===== src/rtl/popcount_arbiter_if.sv =====
`default_nettype none
//==============================================================================
// Module   : popcount_arbiter_if
// Purpose  : Request/response bundle between requesters, consumer and the
//            shared popcount arbiter.
// Revision : 1.0
//==============================================================================
interface popcount_arbiter_if #(
    parameter int NREQ   = 4,
    parameter int DATA_W = 16,
    parameter int ID_W   = 2,
    parameter int CNT_W  = 5
);
    logic [NREQ-1:0]        req_valid;
    logic [NREQ*DATA_W-1:0] req_data;
    logic [NREQ-1:0]        req_ready;
    logic                   rsp_valid;
    logic [ID_W-1:0]        rsp_id;
    logic [CNT_W-1:0]       rsp_count;
    logic                   rsp_ready;
    logic                   busy;

    modport master (
        output req_valid, req_data, rsp_ready,
        input  req_ready, rsp_valid, rsp_id, rsp_count, busy
    );

    modport slave (
        input  req_valid, req_data, rsp_ready,
        output req_ready, rsp_valid, rsp_id, rsp_count, busy
    );
endinterface
`default_nettype wire


===== src/rtl/popcount_arbiter.sv =====
`default_nettype none
//==============================================================================
// Module   : popcount_arbiter
// Purpose  : Shares one 16-bit popcount stage among NREQ requesters, round-robin
//            by default or fixed priority with POPCOUNT_ARB_PRIO_EN defined.
// Revision : 1.0
//==============================================================================
module popcount_arbiter #(
    parameter int NREQ   = 4,
    parameter int DATA_W = 16,
    parameter int ID_W   = 2,
    parameter int CNT_W  = 5
) (
    input  wire logic            clk,
    input  wire logic            rst,
    popcount_arbiter_if.slave    bus
);

    typedef enum logic [1:0] {
        IDLE = 2'd0,
        CALC = 2'd1,
        RESP = 2'd2
    } state_t;

    state_t              r_state;
    logic [DATA_W-1:0]   r_word;
    logic [ID_W-1:0]     r_cap_id;
    logic [ID_W-1:0]     r_rsp_id;
    logic [CNT_W-1:0]    r_count;
    logic                r_rsp_valid;

    logic                w_any;
    logic [ID_W-1:0]     w_idx;
    logic [ID_W-1:0]     w_grant_id;
    logic [DATA_W-1:0]   w_grant_data;
    logic [NREQ-1:0]     w_grant_oh;
    logic [CNT_W-1:0]    w_pop;
    logic [DATA_W-1:0]   w_words [NREQ];

`ifndef POPCOUNT_ARB_PRIO_EN
    logic [ID_W-1:0]     r_ptr;
    logic [ID_W:0]       w_sum;
`endif

    for (genvar gi = 0; gi < NREQ; gi++) begin : g_unpack
        assign w_words[gi] = bus.req_data[gi*DATA_W +: DATA_W];
    end

    // Scan candidates starting at the pointer (or at 0 for fixed priority);
    // the first valid one found wins.
    always_comb begin
        w_any        = 1'b0;
        w_idx        = '0;
        w_grant_id   = '0;
        w_grant_data = '0;
        w_grant_oh   = '0;
`ifndef POPCOUNT_ARB_PRIO_EN
        w_sum        = '0;
`endif
        for (int k = 0; k < NREQ; k++) begin
`ifdef POPCOUNT_ARB_PRIO_EN
            w_idx = ID_W'(k);
`else
            w_sum = {1'b0, r_ptr} + (ID_W+1)'(k);
            if (w_sum >= (ID_W+1)'(NREQ)) begin
                w_sum = w_sum - (ID_W+1)'(NREQ);
            end
            w_idx = w_sum[ID_W-1:0];
`endif
            if (!w_any && bus.req_valid[w_idx]) begin
                w_any             = 1'b1;
                w_grant_id        = w_idx;
                w_grant_data      = w_words[w_idx];
                w_grant_oh[w_idx] = 1'b1;
            end
        end
    end

    always_comb begin
        w_pop = '0;
        for (int b = 0; b < DATA_W; b++) begin
            w_pop = w_pop + {{(CNT_W-1){1'b0}}, r_word[b]};
        end
    end

    always_ff @(posedge clk or posedge rst) begin
        if (rst) begin
            r_state     <= IDLE;
            r_word      <= '0;
            r_cap_id    <= '0;
            r_rsp_id    <= '0;
            r_count     <= '0;
            r_rsp_valid <= 1'b0;
`ifndef POPCOUNT_ARB_PRIO_EN
            r_ptr       <= '0;
`endif
        end else begin
            case (r_state)
                IDLE: begin
                    if (w_any) begin
                        r_word   <= w_grant_data;
                        r_cap_id <= w_grant_id;
                        r_state  <= CALC;
                    end
                end
                // Id and count update together so both hold their old values
                // until the new response is ready.
                CALC: begin
                    r_count     <= w_pop;
                    r_rsp_id    <= r_cap_id;
                    r_rsp_valid <= 1'b1;
                    r_state     <= RESP;
                end
                RESP: begin
                    if (bus.rsp_ready) begin
                        r_rsp_valid <= 1'b0;
                        r_state     <= IDLE;
`ifndef POPCOUNT_ARB_PRIO_EN
                        r_ptr <= (r_rsp_id == ID_W'(NREQ-1)) ? '0 : r_rsp_id + 1'b1;
`endif
                    end
                end
                default: r_state <= IDLE;
            endcase
        end
    end

    assign bus.req_ready = (r_state == IDLE) ? w_grant_oh : '0;
    assign bus.rsp_valid = r_rsp_valid;
    assign bus.rsp_id    = r_rsp_id;
    assign bus.rsp_count = r_count;
    assign bus.busy      = (r_state != IDLE);

endmodule
`default_nettype wire


===== src/flat_wrapper.sv =====
// flat-port wrapper written by rule: the top's interface ports become plain ports
module popcount_arbiter_flat 
#(
    parameter int NREQ   = 4,
    parameter int DATA_W = 16,
    parameter int ID_W   = 2,
    parameter int CNT_W  = 5
)
  (clk, rst, bus_req_valid, bus_req_data, bus_rsp_ready, bus_req_ready, bus_rsp_valid, bus_rsp_id, bus_rsp_count, bus_busy);
  popcount_arbiter_if #(.NREQ(NREQ), .DATA_W(DATA_W), .ID_W(ID_W), .CNT_W(CNT_W)) bus_i ();
  input  wire logic clk;
  input  wire logic rst;
  input wire logic [$bits(bus_i.req_valid)-1:0] bus_req_valid;
  input wire logic [$bits(bus_i.req_data)-1:0] bus_req_data;
  input wire logic [$bits(bus_i.rsp_ready)-1:0] bus_rsp_ready;
  output wire logic [$bits(bus_i.req_ready)-1:0] bus_req_ready;
  output wire logic [$bits(bus_i.rsp_valid)-1:0] bus_rsp_valid;
  output wire logic [$bits(bus_i.rsp_id)-1:0] bus_rsp_id;
  output wire logic [$bits(bus_i.rsp_count)-1:0] bus_rsp_count;
  output wire logic [$bits(bus_i.busy)-1:0] bus_busy;
  assign bus_i.req_valid = bus_req_valid;
  assign bus_i.req_data = bus_req_data;
  assign bus_i.rsp_ready = bus_rsp_ready;
  assign bus_req_ready = bus_i.req_ready;
  assign bus_rsp_valid = bus_i.rsp_valid;
  assign bus_rsp_id = bus_i.rsp_id;
  assign bus_rsp_count = bus_i.rsp_count;
  assign bus_busy = bus_i.busy;
  popcount_arbiter #(.NREQ(NREQ), .DATA_W(DATA_W), .ID_W(ID_W), .CNT_W(CNT_W)) u_core (.clk(clk), .rst(rst), .bus(bus_i));
endmodule

===== config.mk =====
export PLATFORM = ihp-sg13g2
export DESIGN_NAME = popcount_arbiter_flat
export DESIGN_NICKNAME = d
export VERILOG_FILES = /design/src/rtl/popcount_arbiter_if.sv /design/src/rtl/popcount_arbiter.sv /design/src/flat_wrapper.sv
export SDC_FILE = /design/constraint.sdc
export NUM_CORES = 1
export LEC_CHECK = 0
export ABC_AREA = 1
export BUFFER_PORTS_ARGS = -buffer_cell sg13g2_buf_2
export CAP_MARGIN = 20
export CORE_AREA = 18 18 145 160
export CTS_CLUSTER_DIAMETER = 120
export DETAILED_ROUTE_END_ITERATION = 6
export DIE_AREA = 0 0 163 178
export PLACE_DENSITY = 0.49
export SYNTH_ARGS = -nofsm -noshare
export SYNTH_HDL_FRONTEND = slang
export SYNTH_SLANG_ARGS = --single-unit

===== constraint.sdc =====
create_clock -name clk -period 3 [get_ports clk]
set_input_delay 0.3 -clock clk [delete_from_list [all_inputs] [get_ports clk]]
set_output_delay 0.3 -clock clk [all_outputs]
set_load 0.01 [all_outputs]

; ---- Word level (Yosys, flattened, before mapping)
; Cells that the tools add are included.
[word_totals]
mem_bits_ro = 0
ramBits = 0
regBits = 30
wordCells = 130
latch_bits = 0
input_bits = 71
memories = 0
output_inout_bits = 13
[op_classes]
muxes = 55
eq_ne = 5
reduce_logical = 17
div_mod_pow = 0
shift = 0
bitwise = 7
n_mul = 0
add_sub_neg = 23
order_cmp = 16
[ops]
columns = cell, count
row1 = 16-bit 2-to-1 mux, 12
row2 = 16-bit binary-select mux with 2-bit select, 4
row3 = 5-bit by 1-bit adder with 5-bit output, 14
row4 = 2-bit 2-to-1 mux, 11
row5 = "3-bit >= comparator, second input constant", 7
row6 = 4-bit 2-to-1 mux, 5
row7 = 1-bit 2-to-1 mux, 13
row8 = "2-bit by 3-bit less-than comparator with 1-bit output, second input constant", 4
row9 = 2-bit NOT with 3-bit output, 4
row10 = 4-bit OR, 3
row11 = 1-bit binary-select mux with 2-bit select, 4
row12 = 1-bit demux with 2-bit select, 4
row13 = "2-bit by 1-bit >= comparator with 1-bit output, second input constant", 4
row14 = 2-bit AND reduction, 4
row15 = "2-bit by 1-bit subtractor with 2-bit output, second input constant", 4
row16 = 1-bit logical AND, 7
row17 = "2-bit by 2-bit adder with 3-bit output, second input constant", 2
row18 = 2-bit one-hot mux with 3 select lines, 1
row19 = "2-bit equality test, second input constant", 2
row20 = 2-bit nonzero test, 2
row21 = "2-bit by 1-bit adder with 3-bit output, second input constant", 1
row22 = "2-bit by 3-bit >= comparator with 1-bit output, second input constant", 1
row23 = 1-bit zero test, 3
row24 = 1-bit by 1-bit adder with 2-bit output, 1
row25 = other kinds (6), 6

; ---- Logic depth before layout (Yosys ltp)
; Gate-level depths: netlist of run 1.
[depth]
word_depth = 16
ltp_mapped = 24
mapped_depth_nobuf = 24

; ---- Worst setup path before layout of run 1
; OpenSTA, ideal clock, no wires.
[synth_path]
path_kind = reg-to-reg
startpoint = reg u_core.r_word[1]
endpoint = reg u_core.r_count[3] (netlist: u_core.bus.rsp_count[3])
setup_ns = 0.117
setup_slack_ns = 1.214
path_stages_with_launch = 18
t_required_ns = 2.883
synth_period_minus_slack_ns = 1.786
arrival_ns = 1.670
cell_sequence = dfrbpq_1 inv_2 nand2_2 nand3_1 nand3_1 nand3_1 inv_1 a21oi_2 xnor2_1 xnor2_1 xnor2_1 xnor2_1 xnor2_1 nor2b_2 nor2b_2 o21ai_1 nand2_2 nand2_2
[synth_via]
elab_chain_cells = 15
[synth_rtl]
columns = item, line_no
row1 = "start, declared", popcount_arbiter.sv:26  ; logic [DATA_W-1:0] r_word;
row2 = "start signal, assigned", popcount_arbiter.sv:101  ; r_word <= w_grant_data;
row3 = 1-bit by 1-bit adder with 2-bit output, popcount_arbiter.sv:82  ; w_pop = w_pop + {{(CNT_W-1){1'b0}}, r_word[b]};
row4 = 5-bit by 1-bit adder with 5-bit output (14 in a row), popcount_arbiter.sv:82
row5 = "end signal, assigned", popcount_arbiter.sv:109  ; r_count <= w_pop;
row6 = "end, declared", popcount_arbiter.sv:29  ; logic [CNT_W-1:0] r_count;
; No other way between the ends.
; A chain may end at the register's enable or synchronous reset.

; ---- Worst setup path in the final report of run 1
[layout_path]
startpoint = reg u_core.r_ptr[0]
endpoint = out bus_req_ready[1]
[layout_via]
elab_chain_cells = 15
word_cells_on_any_way = 60
classes_between = 7 x add/sub / 12 x order compare / 28 x mux / 3 x bitwise / 10 x reduce/logical
[layout_rtl]
columns = item, line_no
row1 = "start, declared", popcount_arbiter.sv:41  ; logic [ID_W-1:0] r_ptr;
row2 = "start signal, assigned", popcount_arbiter.sv:119  ; r_ptr <= (r_rsp_id == ID_W'(NREQ-1)) ? '0 : r_rsp_id + 1'b1;
row3 = branches (longest 13 deep; another with 2-bit by 1-bit adder with 3-bit output), -
row4 = 4-bit 2-to-1 mux *, popcount_arbiter.sv:70  ; if (!w_any && bus.req_valid[w_idx]) begin
row5 = 4-bit 2-to-1 mux *, popcount_arbiter.sv:128  ; assign bus.req_ready = (r_state == IDLE) ? w_grant_oh : '0;
row6 = "end, declared", flat_wrapper.sv:16  ; output wire logic [$bits(bus_i.req_ready)-1:0] bus_req_ready;
; Mark *: on every way between the ends. The select of a mux whose other input is x is not followed.

==> results.md, run 1 <==
* Synthesized area at 5190 sq um
* Antenna Nets Post-Route at 0
* Slew at the pin closest to its max-slew limit at 0.237 ns
* CP startpoint kind: flop
* I/O pin count at 84
* Row count at 37
* Reg area at 1470 sq um
* DR WL Metal4 at 176 um
* Gate Count Post-Synth at 459
* Yosys cell types at 25
* Critical Path Sink Type: primary output
* H-tree lvl count at 3
* Count of input and output buffers at 83
* Reg-to-Reg End: u_core.bus.rsp_count[3]
* Max-cap violations at 0
* Critical Path Sink: bus_req_ready[1]
* Layout fillers at 1232
* Fin Clk Skew at 0.00308 ns
* Clk slew on worst S/H paths at 0.02 ns
* Critical path's top delay family: buffers and inverters
* Global-route usage over all layers at 0.0602
* Starting Density at 0.293
* Clock Path Buffers at 2
* DIE HEIGHT at 178 um
* CTS root buffer: buf_8
* Sequential area share after synthesis at 0.283
* Synth top cells by count: nand2_1 (118), a21oi_1 (70), inv_1 (52)
* Number of hold buffers added after CTS at 0
* Die Wd at 163 um
* Top layer in use: Metal4
* Flops & latches, synth at 30
* Post-CTS sizing at 0
* RSZ-0062 raised after global routing: no
* Crit-path max FO at 8
* Worst Path Buf+Inv at 6
* Critical hold path startpoint: bus_rsp_ready
* Max-fanout violation count at 0
* Fin nets at 635
* Area growth, synth to finish at 20.4%
* Most used cell, CP: inv_1
* DR pass1 iterations at 4
* Grt total ovfl at 0
* Cell Chain, Critical Path: buf_1, buf_1, o21ai_1, nand2_1, inv_1, nor2_1, inv_1, nor4_1, inv_1, a21oi_1, o21ai_1, a21oi_1, buf_2
* Synth Flop Type: dfrbpq_1
* Max incr delay on CP at 0.21 ns
* Yosys top cell area share at 0.283
* Slowest-stage cell, CP: dfrbpq_1
* Max Fclk at 484 MHz
* Worst R2R Setup Slack at 0.95 ns
* Post-CTS setup buffer count at 0
* CP Launch Point: u_core.r_ptr[0]
* Worst min path class: primary input to flop
* Largest net degree at the start of global routing at 9
* Vias post-DR at 3279
* CTS Sinks at 30
* Reg2Reg Launch Point: u_core.r_word[0]
* DRC at 0
* Die area at 29000 sq um
* Final Cycle Share at 0.688
* DR iter-0 viols at 196
* Wire per inst at 22.5 um
* Min cycle time layout at 2.06 ns
* DR vias/cell at 5.81
* Cell taking the most area after synthesis: dfrbpq_1
* CTS buffer count at 9
* Post-Route WL at 12700 um
* GPL Wtd Cong at 0.543
* Sum of routed wire segments on Metal2 at 6630 um
* Wire length of the first global-routing pass at 20200 um
* Vias in the first global route at 3441
* R2R depth at 18
* Data arrival, critical path at 1.76 ns
* Final setup fails at 0
* Final Max Slew Viols at 0
* Final Hold Fails at 0
* Core box area at 17700 sq um
* Total negative slack at 0 ns
* Critical path depth at 13
* Top cells by area, synth: dfrbpq_1 (28%), nand2_1 (17%), a21oi_1 (12%)
* DP Wirelength at 10700 um
* Count leader, synth: nand2_1
* N_diodes at 0
* Metal3 Wirelength at 5900 um
* CTS tree: done
* Worst Path Required at 2.70 ns
* Initial antenna violation count at 0
* Tapcells at 0
* Ys Warns at 1
* Syn Nets at 530
* Syn Area/Cell at 11.3 sq um
* Ratio of cells with drive above 1 in the final layout at 0.190
* Worst skew pair latency at 0.17 ns
* Status: finished clean
* Setup CP Type: flop to primary output
* Multi-input combinational cell area at 3250 sq um
* Worst slew margin relative to its limit at 0.905
cells by family after synthesis:
family,Yosys count,synth area share
and+or+nand+nor,198,0.303
AOI/OAI and AO/OA,125,0.236
buffers and inverters,78,0.0910
DFF,30,0.283
xor gates and xnor gates,16,0.0448
muxes,12,0.0420
flip-flops by register name, indices dropped and copies added, names as in the netlist:
signal / count
u_core.r_state: 2
u_core.bus.rsp_valid: 1
u_core.bus.rsp_id: 2
u_core.r_cap_id: 2
u_core.r_word: 16
u_core.bus.rsp_count: 5
u_core.r_ptr: 2
layout make-up:
class                   count  share of cell area
flip-flops and latches     30               0.235
multi-input cells         351               0.520
repair buffers            118               0.161
clock buffers               9              0.0340
inverters                  54              0.0477
clock inverters             2             0.00174
worst min-delay path by stage:
stage,cells after the start,endpoint,slack [ns]
6_report,2,u_core.r_state[1],0.28
4_1_cts,2,u_core.r_state[1],0.27
3_3_place_gp,2,u_core.bus.rsp_count[4],0.29
2_1_floorplan,2,u_core.bus.rsp_id[1],0.27
5_1_grt,2,u_core.r_state[1],0.28
3_5_place_dp,2,u_core.bus.rsp_count[4],0.29
cell usage in the layout, fill, tap and decap left out, drive strengths merged, types with 5 or more instances in the layout:
master / n
nand3: 14
nor2b: 10
inv: 56
dfrbpq: 30
buf: 127
mux2: 12
a21o: 5
xnor2: 12
nand2: 123
a22oi: 19
nor3: 18
o21ai: 24
nor2: 25
a21oi: 74
metal layers:
layer | GRT usage | vias to the layer above
Metal1 | - | 1745
Metal2 | 0.143 | 1479
Metal4 | 0 | 0
Metal5 | 0 | -
Metal3 | 0.102 | 55
through the flow:
step,hold slack (ns),setup WS (ns),instances,utilization,area (sq um)
floorplan,0.270,1.21,459,-,5190
finish,0.281,0.936,564,0.352,6240
detailed placement,0.287,0.959,553,0.340,6020
global placement,0.285,1.00,553,0.340,6020
global route,0.276,0.639,564,0.352,6240
CTS,0.273,0.949,564,0.352,6240
Power of run 1 is not shown: default switching activity piles up to over one toggle a cycle in this logic, so the estimate is an artifact.
==> inputs of run 2 (changes only) <==
PLACE_DENSITY = 0.5   (was 0.49)
clock period = 1.8 ns   (was 3 ns; I/O delays follow)
==> run 2 against run 1 <==
Compared with the run above: the flow now finishes with violations (setup timing); sequential share of layout area fell by 1.6 points; clock skew is 0.00084 ns lower; count of clock-buffer cells in the layout stayed put; die area stayed put; final area increased by 7.9%; via count rose by 3.5%; utilization rose by 2.8 points.
==> results.md, run 2 (synthesis gave the netlist of run 1 again) <==
* Status: complete, but fails checks (was finished clean)
* Violated checks: setup timing
* Worst skew pair latency at 0.17 ns (about the same)
* Data arrival, critical path at 2.07 ns (was 1.76 ns)
* Max-cap violations at 0 (unchanged)
* CP startpoint kind: flop (unchanged)
* Initial antenna violation count at 0 (unchanged)
* Number of hold buffers added after CTS at 0 (unchanged)
* Fin worst setup slack at -0.218 ns (was 0.936 ns)
* RSZ-0062 raised after global routing: yes (was no)
* Final Hold Fails at 0 (unchanged)
* Max reg flops at 16 (unchanged)
* Placed cell area at 6260 sq um (was 6020 sq um)
* Worst Path Required at 1.85 ns (was 2.70 ns)
* H-tree lvl count at 3 (unchanged)
* Most used cell, CP: nand2_2 (was inv_1)
* Worst slew margin relative to its limit at 0.916 (was 0.905)
* Fin Clk Skew at 0.00225 ns (was 0.00308 ns)
* Min cycle time layout at 2.02 ns
* Die Wd at 163 um (unchanged)
* Slowest-stage cell, CP: dfrbpq_2 (was dfrbpq_1)
* GPL Wtd Cong at 0.533 (was 0.543)
* DRC at 0 (unchanged)
* Critical hold path startpoint: bus_rsp_ready (unchanged)
* DIE HEIGHT at 178 um (unchanged)
* DR pass1 iterations at 4 (unchanged)
* Critical Path Sink Type: flop (was primary output)
* CP Launch Point: u_core.r_word[1] (was u_core.r_ptr[0])
* DR WL Metal4 at 288 um (was 176 um)
* Vias post-DR at 3393 (was 3279)
* Metal3 Wirelength at 5670 um (was 5900 um)
* Ratio of cells with drive above 1 in the final layout at 0.235 (was 0.190)
* Count of input and output buffers at 83 (unchanged)
* Leading cell type in the layout, fill and taps excluded: nand2_1 (unchanged)
* Max incr delay on CP at 0.18 ns (was 0.21 ns)
* Layout fillers at 1241 (was 1232)
* I/O pin count at 84 (unchanged)
* Final Cycle Share at 1.12
* Core box area at 17700 sq um (unchanged)
* CTS buffer count at 9 (unchanged)
* N_diodes at 0 (unchanged)
* Final setup fails at 5 (was 0)
* Max-fanout violation count at 0 (unchanged)
* Max Fclk at 496 MHz
* Wire per inst at 21.8 um (was 22.5 um)
* Top reg by flops: u_core.r_word (unchanged)
* Worst min path class: primary input to flop (unchanged)
* Total negative slack at -0.820 ns (was 0 ns)
* DP Wirelength at 11000 um (was 10700 um)
* CTS root buffer: buf_8 (unchanged)
* Clk slew on worst S/H paths at 0.02 ns (about the same)
* Largest net degree at the start of global routing at 9 (unchanged)
* Antenna Nets Post-Route at 0 (unchanged)
* Grt total ovfl at 0 (unchanged)
* CTS Sinks at 30 (unchanged)
* Fin nets at 684 (was 635)
* Starting Density at 0.293 (unchanged)
* Row count at 37 (unchanged)
* Die area at 29000 sq um (unchanged)
* Global-route usage over all layers at 0.0617 (was 0.0602)
* DR iter-0 viols at 141 (was 196)
* Post-Route WL at 13300 um (was 12700 um)
* Tapcells at 0 (unchanged)
* Slew at the pin closest to its max-slew limit at 0.211 ns (was 0.237 ns)
* Most frequent cells in the layout: nand2_1 (110), buf_2 (95), buf_1 (68) (was nand2_1 (118), buf_2 (83), a21oi_1 (70))
* Reg2Reg Launch Point: u_core.r_word[1] (was u_core.r_word[0])
* Clock Path Buffers at 2 (unchanged)
* Crit-path max FO at 4 (was 8)
* Area growth, synth to finish at 29.8% (was 20.4%)
* CTS tree: done (unchanged)
* Setup CP Type: flop to flop (was flop to primary output)
* Sum of routed wire segments on Metal2 at 7380 um (was 6630 um)
* Post-route cell area at 6740 sq um (was 6240 sq um)
* Vias in the first global route at 3435 (was 3441)
* Wire length of the first global-routing pass at 20700 um (was 20200 um)
* DR vias/cell at 5.54 (was 5.81)
* Final Max Slew Viols at 0 (unchanged)
* Post-layout util at 0.380 (was 0.352)
run 2: cell types whose count changed in the layout (fill, tap and decap cells not counted), sizes merged:
cell / previous run / this run
buf: 127 / 176
run 2: critical path: cells and delay by family, from the launching register on:
kind,cells,cell delay (ns)
AND/OR/NAND/NOR,19,1.20
buffers and inverters,5,0.43
flip-flops,1,0.18
AO/OA/AOI/OAI,1,0.08
run 2: repair_timing:
action                     CTS  global route
resized for setup            6            18
setup endpoints to repair    5            25
hold endpoints to repair     0             0
setup buffers                6            15
pin swaps                    5            12
run 2: metrics by stage:
step	setup WS, ns	instances	hold WS, ns
3_3_place_gp	-0.0401	583	0.287
5_1_grt	-0.445	613	0.164
2_1_floorplan	0.0137	459	0.261
6_report	-0.218	613	0.169
3_5_place_dp	-0.145	583	0.292
4_1_cts	-0.160	599	0.158
run 2: path summary, 6_finish.rpt:
kind / to / slack [ns] / depth (start not counted)
hold / removal: u_core.r_state[1] / 0.17 / 2
hold reg to reg: u_core.bus.rsp_id[0] / 0.30 / 2
setup reg to reg: u_core.bus.rsp_count[3] / -0.22 / 25
max in group asynchronous: u_core.r_word[10] / 1.03 / 4
min in group asynchronous: u_core.r_ptr[1] / 0.33 / 2
setup / recovery: u_core.bus.rsp_count[3] / -0.22 / 25
run 2: final cells by class:
type | count | area (sq um) | area share
multi-input combinational | 351 | 3310 | 0.491
sequential | 30 | 1480 | 0.219
timing repair buffer | 167 | 1420 | 0.211
inverter | 54 | 303 | 0.0450
clock buffer | 9 | 212 | 0.0315
clock inverter | 2 | 10.9 | 0.00162
run 2: per-layer routing:
| metal | GRT usage | vias to the layer above | share of wire |
|---|---|---|---|
| Metal2 | 0.157 | 1491 | 0.55 |
| Metal5 | 0 | - | 0 |
| Metal4 | 0 | 0 | 0.022 |
| Metal3 | 0.0966 | 58 | 0.42 |
| Metal1 | - | 1844 | - |
Power of run 2 is left out for the same reason.
==> inputs of run 3 (changes only) <==
--- a/config.mk
+++ b/config.mk
@@ -11,3 +11,3 @@
 export CORE_AREA = 18 18 145 160
-export CTS_CLUSTER_DIAMETER = 120
+export CTS_CLUSTER_DIAMETER = 100
 export DETAILED_ROUTE_END_ITERATION = 6
--- a/constraint.sdc
+++ b/constraint.sdc
@@ -3,2 +3,2 @@
 set_output_delay 0.18 -clock clk [all_outputs]
-set_load 0.01 [all_outputs]
+set_load 0.02 [all_outputs]
==> run 3 against run 2 <==
Compared with the run above: the flow still finishes with violations (setup timing); die area is the same; sequential share of layout area fell by 0.054 points; count of clock-buffer cells in the layout unchanged; global-route usage up 0.062 points; setup slack improved by 0.037 ns; critical endpoint unchanged; final area unchanged; via count fell by 0.27%.
==> results.md, run 3 (synthesis gave the netlist of run 1 again) <==
* Worst Path Required at 1.85 ns (about the same)
* Starting Density at 0.293 (unchanged)
* Leading cell type in the layout, fill and taps excluded: nand2_1 (unchanged)
* Initial antenna violation count at 0 (unchanged)
* Worst skew pair latency at 0.17 ns (about the same)
* Clk slew on worst S/H paths at 0.02 ns (about the same)
* GPL Wtd Cong at 0.528 (was 0.533)
* Fin worst setup slack at -0.181 ns (was -0.218 ns)
* DR pass1 iterations at 4 (unchanged)
* Core box area at 17700 sq um (unchanged)
* CP startpoint kind: flop (unchanged)
* Fin Clk Skew at 0.00215 ns (was 0.00225 ns)
* Post-layout util at 0.380 (unchanged)
* Global-route usage over all layers at 0.0623 (was 0.0617)
* Worst Hold Depth at 2 (unchanged)
* H-tree lvl count at 3 (unchanged)
* Vias in the first global route at 3474 (was 3435)
* Final Max Slew Viols at 0 (unchanged)
* Reg-to-Reg End: u_core.bus.rsp_count[3] (unchanged)
* DR vias/cell at 5.54 (about the same)
* Worst R2R Setup Slack at -0.18 ns (was -0.22 ns)
* DR iter-0 viols at 144 (was 141)
* Placed cell area at 6280 sq um (was 6260 sq um)
* DP Wirelength at 11200 um (was 11000 um)
* CTS root buffer: buf_8 (unchanged)
* Wire per inst at 22.0 um (was 21.8 um)
* Number of hold buffers added after CTS at 0 (unchanged)
* Largest net degree at the start of global routing at 9 (unchanged)
* Setup CP Type: flop to flop (unchanged)
* Most frequent cells in the layout: nand2_1 (109), buf_2 (93), buf_1 (67) (was nand2_1 (110), buf_2 (95), buf_1 (68))
* Clock Path Buffers at 2 (unchanged)
* DIE HEIGHT at 178 um (unchanged)
* Min cycle time layout at 1.98 ns (was 2.02 ns)
* CTS buffer count at 9 (unchanged)
* Tapcells at 0 (unchanged)
* Final Hold Fails at 0 (unchanged)
* R2R depth at 24 (was 25)
* Layout fillers at 1213 (was 1241)
* Grt total ovfl at 0 (unchanged)
* Final Cycle Share at 1.10 (was 1.12)
* Max Fclk at 505 MHz (was 496 MHz)
* Violated checks: setup timing (unchanged)
* Vias post-DR at 3384 (was 3393)
* DRC at 0 (unchanged)
* Row count at 37 (unchanged)
* Worst hold path endpoint: u_core.r_state[1] (unchanged)
* Critical hold path startpoint: bus_rsp_ready (unchanged)
* Worst slew margin relative to its limit at 0.910 (was 0.916)
* Reg2Reg Launch Point: u_core.r_word[1] (unchanged)
* Top reg by flops: u_core.r_word (unchanged)
* CTS Sinks at 30 (unchanged)
* DP Worst Slack at -0.149 ns (was -0.145 ns)
* RSZ-0062 raised after global routing: yes (unchanged)
* Post-route cell area at 6740 sq um (unchanged)
* Fin nets at 682 (was 684)
* Crit-path max FO at 4 (unchanged)
* Status: complete, but fails checks (unchanged)
* Max-fanout violation count at 0 (unchanged)
* Area growth, synth to finish at 29.8% (unchanged)
* Critical Path Sink Type: flop (unchanged)
* Worst min path class: primary input to flop (unchanged)
* CTS tree: done (unchanged)
* Max reg flops at 16 (unchanged)
* Max-cap violations at 0 (unchanged)
* Antenna Nets Post-Route at 0 (unchanged)
* N_diodes at 0 (unchanged)
* Count of input and output buffers at 83 (unchanged)
* Die Wd at 163 um (unchanged)
* Post-Route WL at 13500 um (was 13300 um)
* Final setup fails at 5 (unchanged)
* I/O pin count at 84 (unchanged)
* Ratio of cells with drive above 1 in the final layout at 0.236 (was 0.235)
* Data arrival, critical path at 2.03 ns (was 2.07 ns)
* Slew at the pin closest to its max-slew limit at 0.226 ns (was 0.211 ns)
* Die area at 29000 sq um (unchanged)
* Wire length of the first global-routing pass at 21000 um (was 20700 um)
==> run 3: cell count changes in the layout (fill, tap and decap cells not counted), sizes merged <==
cell  change
buf       -2
==> run 3: timing repair <==
item,CTS,global route
pin swaps,7,14
hold endpoints to repair,0,0
setup buffers,4,10
cloned,0,0
endpoints found under the setup margin,7,23
gates resized for setup,12,16
==> run 3: per-layer routing <==
metal	routed length [um]	GRT usage	up-vias
Metal1	-	-	1838
Metal2	7630	0.159	1501
Metal3	5680	0.0973	45
Metal4	149	0	0
Metal5	0	0	-
==> run 3: how the worst max path moves through the flow <==
stage | to | slack [ns] | from | depth (start not counted)
finish | u_core.bus.rsp_count[3] | -0.18 | u_core.r_word[1] | 24
global route | u_core.bus.rsp_count[3] | -0.37 | u_core.r_word[1] | 19
CTS | u_core.bus.rsp_count[3] | -0.14 | u_core.r_word[0] | 17
detailed placement | u_core.bus.rsp_count[3] | -0.15 | u_core.r_word[1] | 18
global placement | u_core.bus.rsp_count[3] | -0.04 | u_core.r_word[1] | 17
floorplan | u_core.bus.rsp_count[3] | 0.01 | u_core.r_word[1] | 17
==> run 3: layout make-up <==
| cell class | instances | area (sq um) | share of cell area |
|---|---|---|---|
| Timing Repair Buffer | 165 | 1400 | 0.208 |
| Clock inverter | 2 | 10.9 | 0.00162 |
| Multi-Input combinational cell | 351 | 3330 | 0.495 |
| Inverter | 54 | 303 | 0.0450 |
| Sequential cell | 30 | 1470 | 0.219 |
| Clock buffer | 9 | 212 | 0.0315 |
==> run 3: worst max-delay path: stages, from the launching register on <==
cell and delay [ns]:
dfrbpq_2 0.19, inv_2 0.04, nand2_2 0.03, nand3_1 0.15, nand3_1 0.10, nand3_1 0.11, buf_4 0.11, nand2_2 0.04
nand2_1 0.04, nand3_1 0.04, buf_4 0.10, nand2_2 0.06, nand2_2 0.03, nand3_1 0.13, nand2_1 0.09, nand2_2 0.06
nand2_2 0.05, nand2_2 0.06, a21oi_2 0.08, nor2b_2 0.04, nor2b_2 0.08, nor3_2 0.05, nor2b_2 0.07, nand2_2 0.06
nand2_2 0.03
==> run 3: per-stage QoR <==
stage / TNS, ns / hold WS (ns) / cells
global placement: -0.0623 / 0.288 / 587
detailed placement: -0.473 / 0.291 / 587
global route: -1.96 / 0.158 / 611
finish: -0.696 / 0.159 / 611
CTS: -0.426 / 0.153 / 602
floorplan: 0 / 0.261 / 459
Power of run 3 is left out for the same reason.
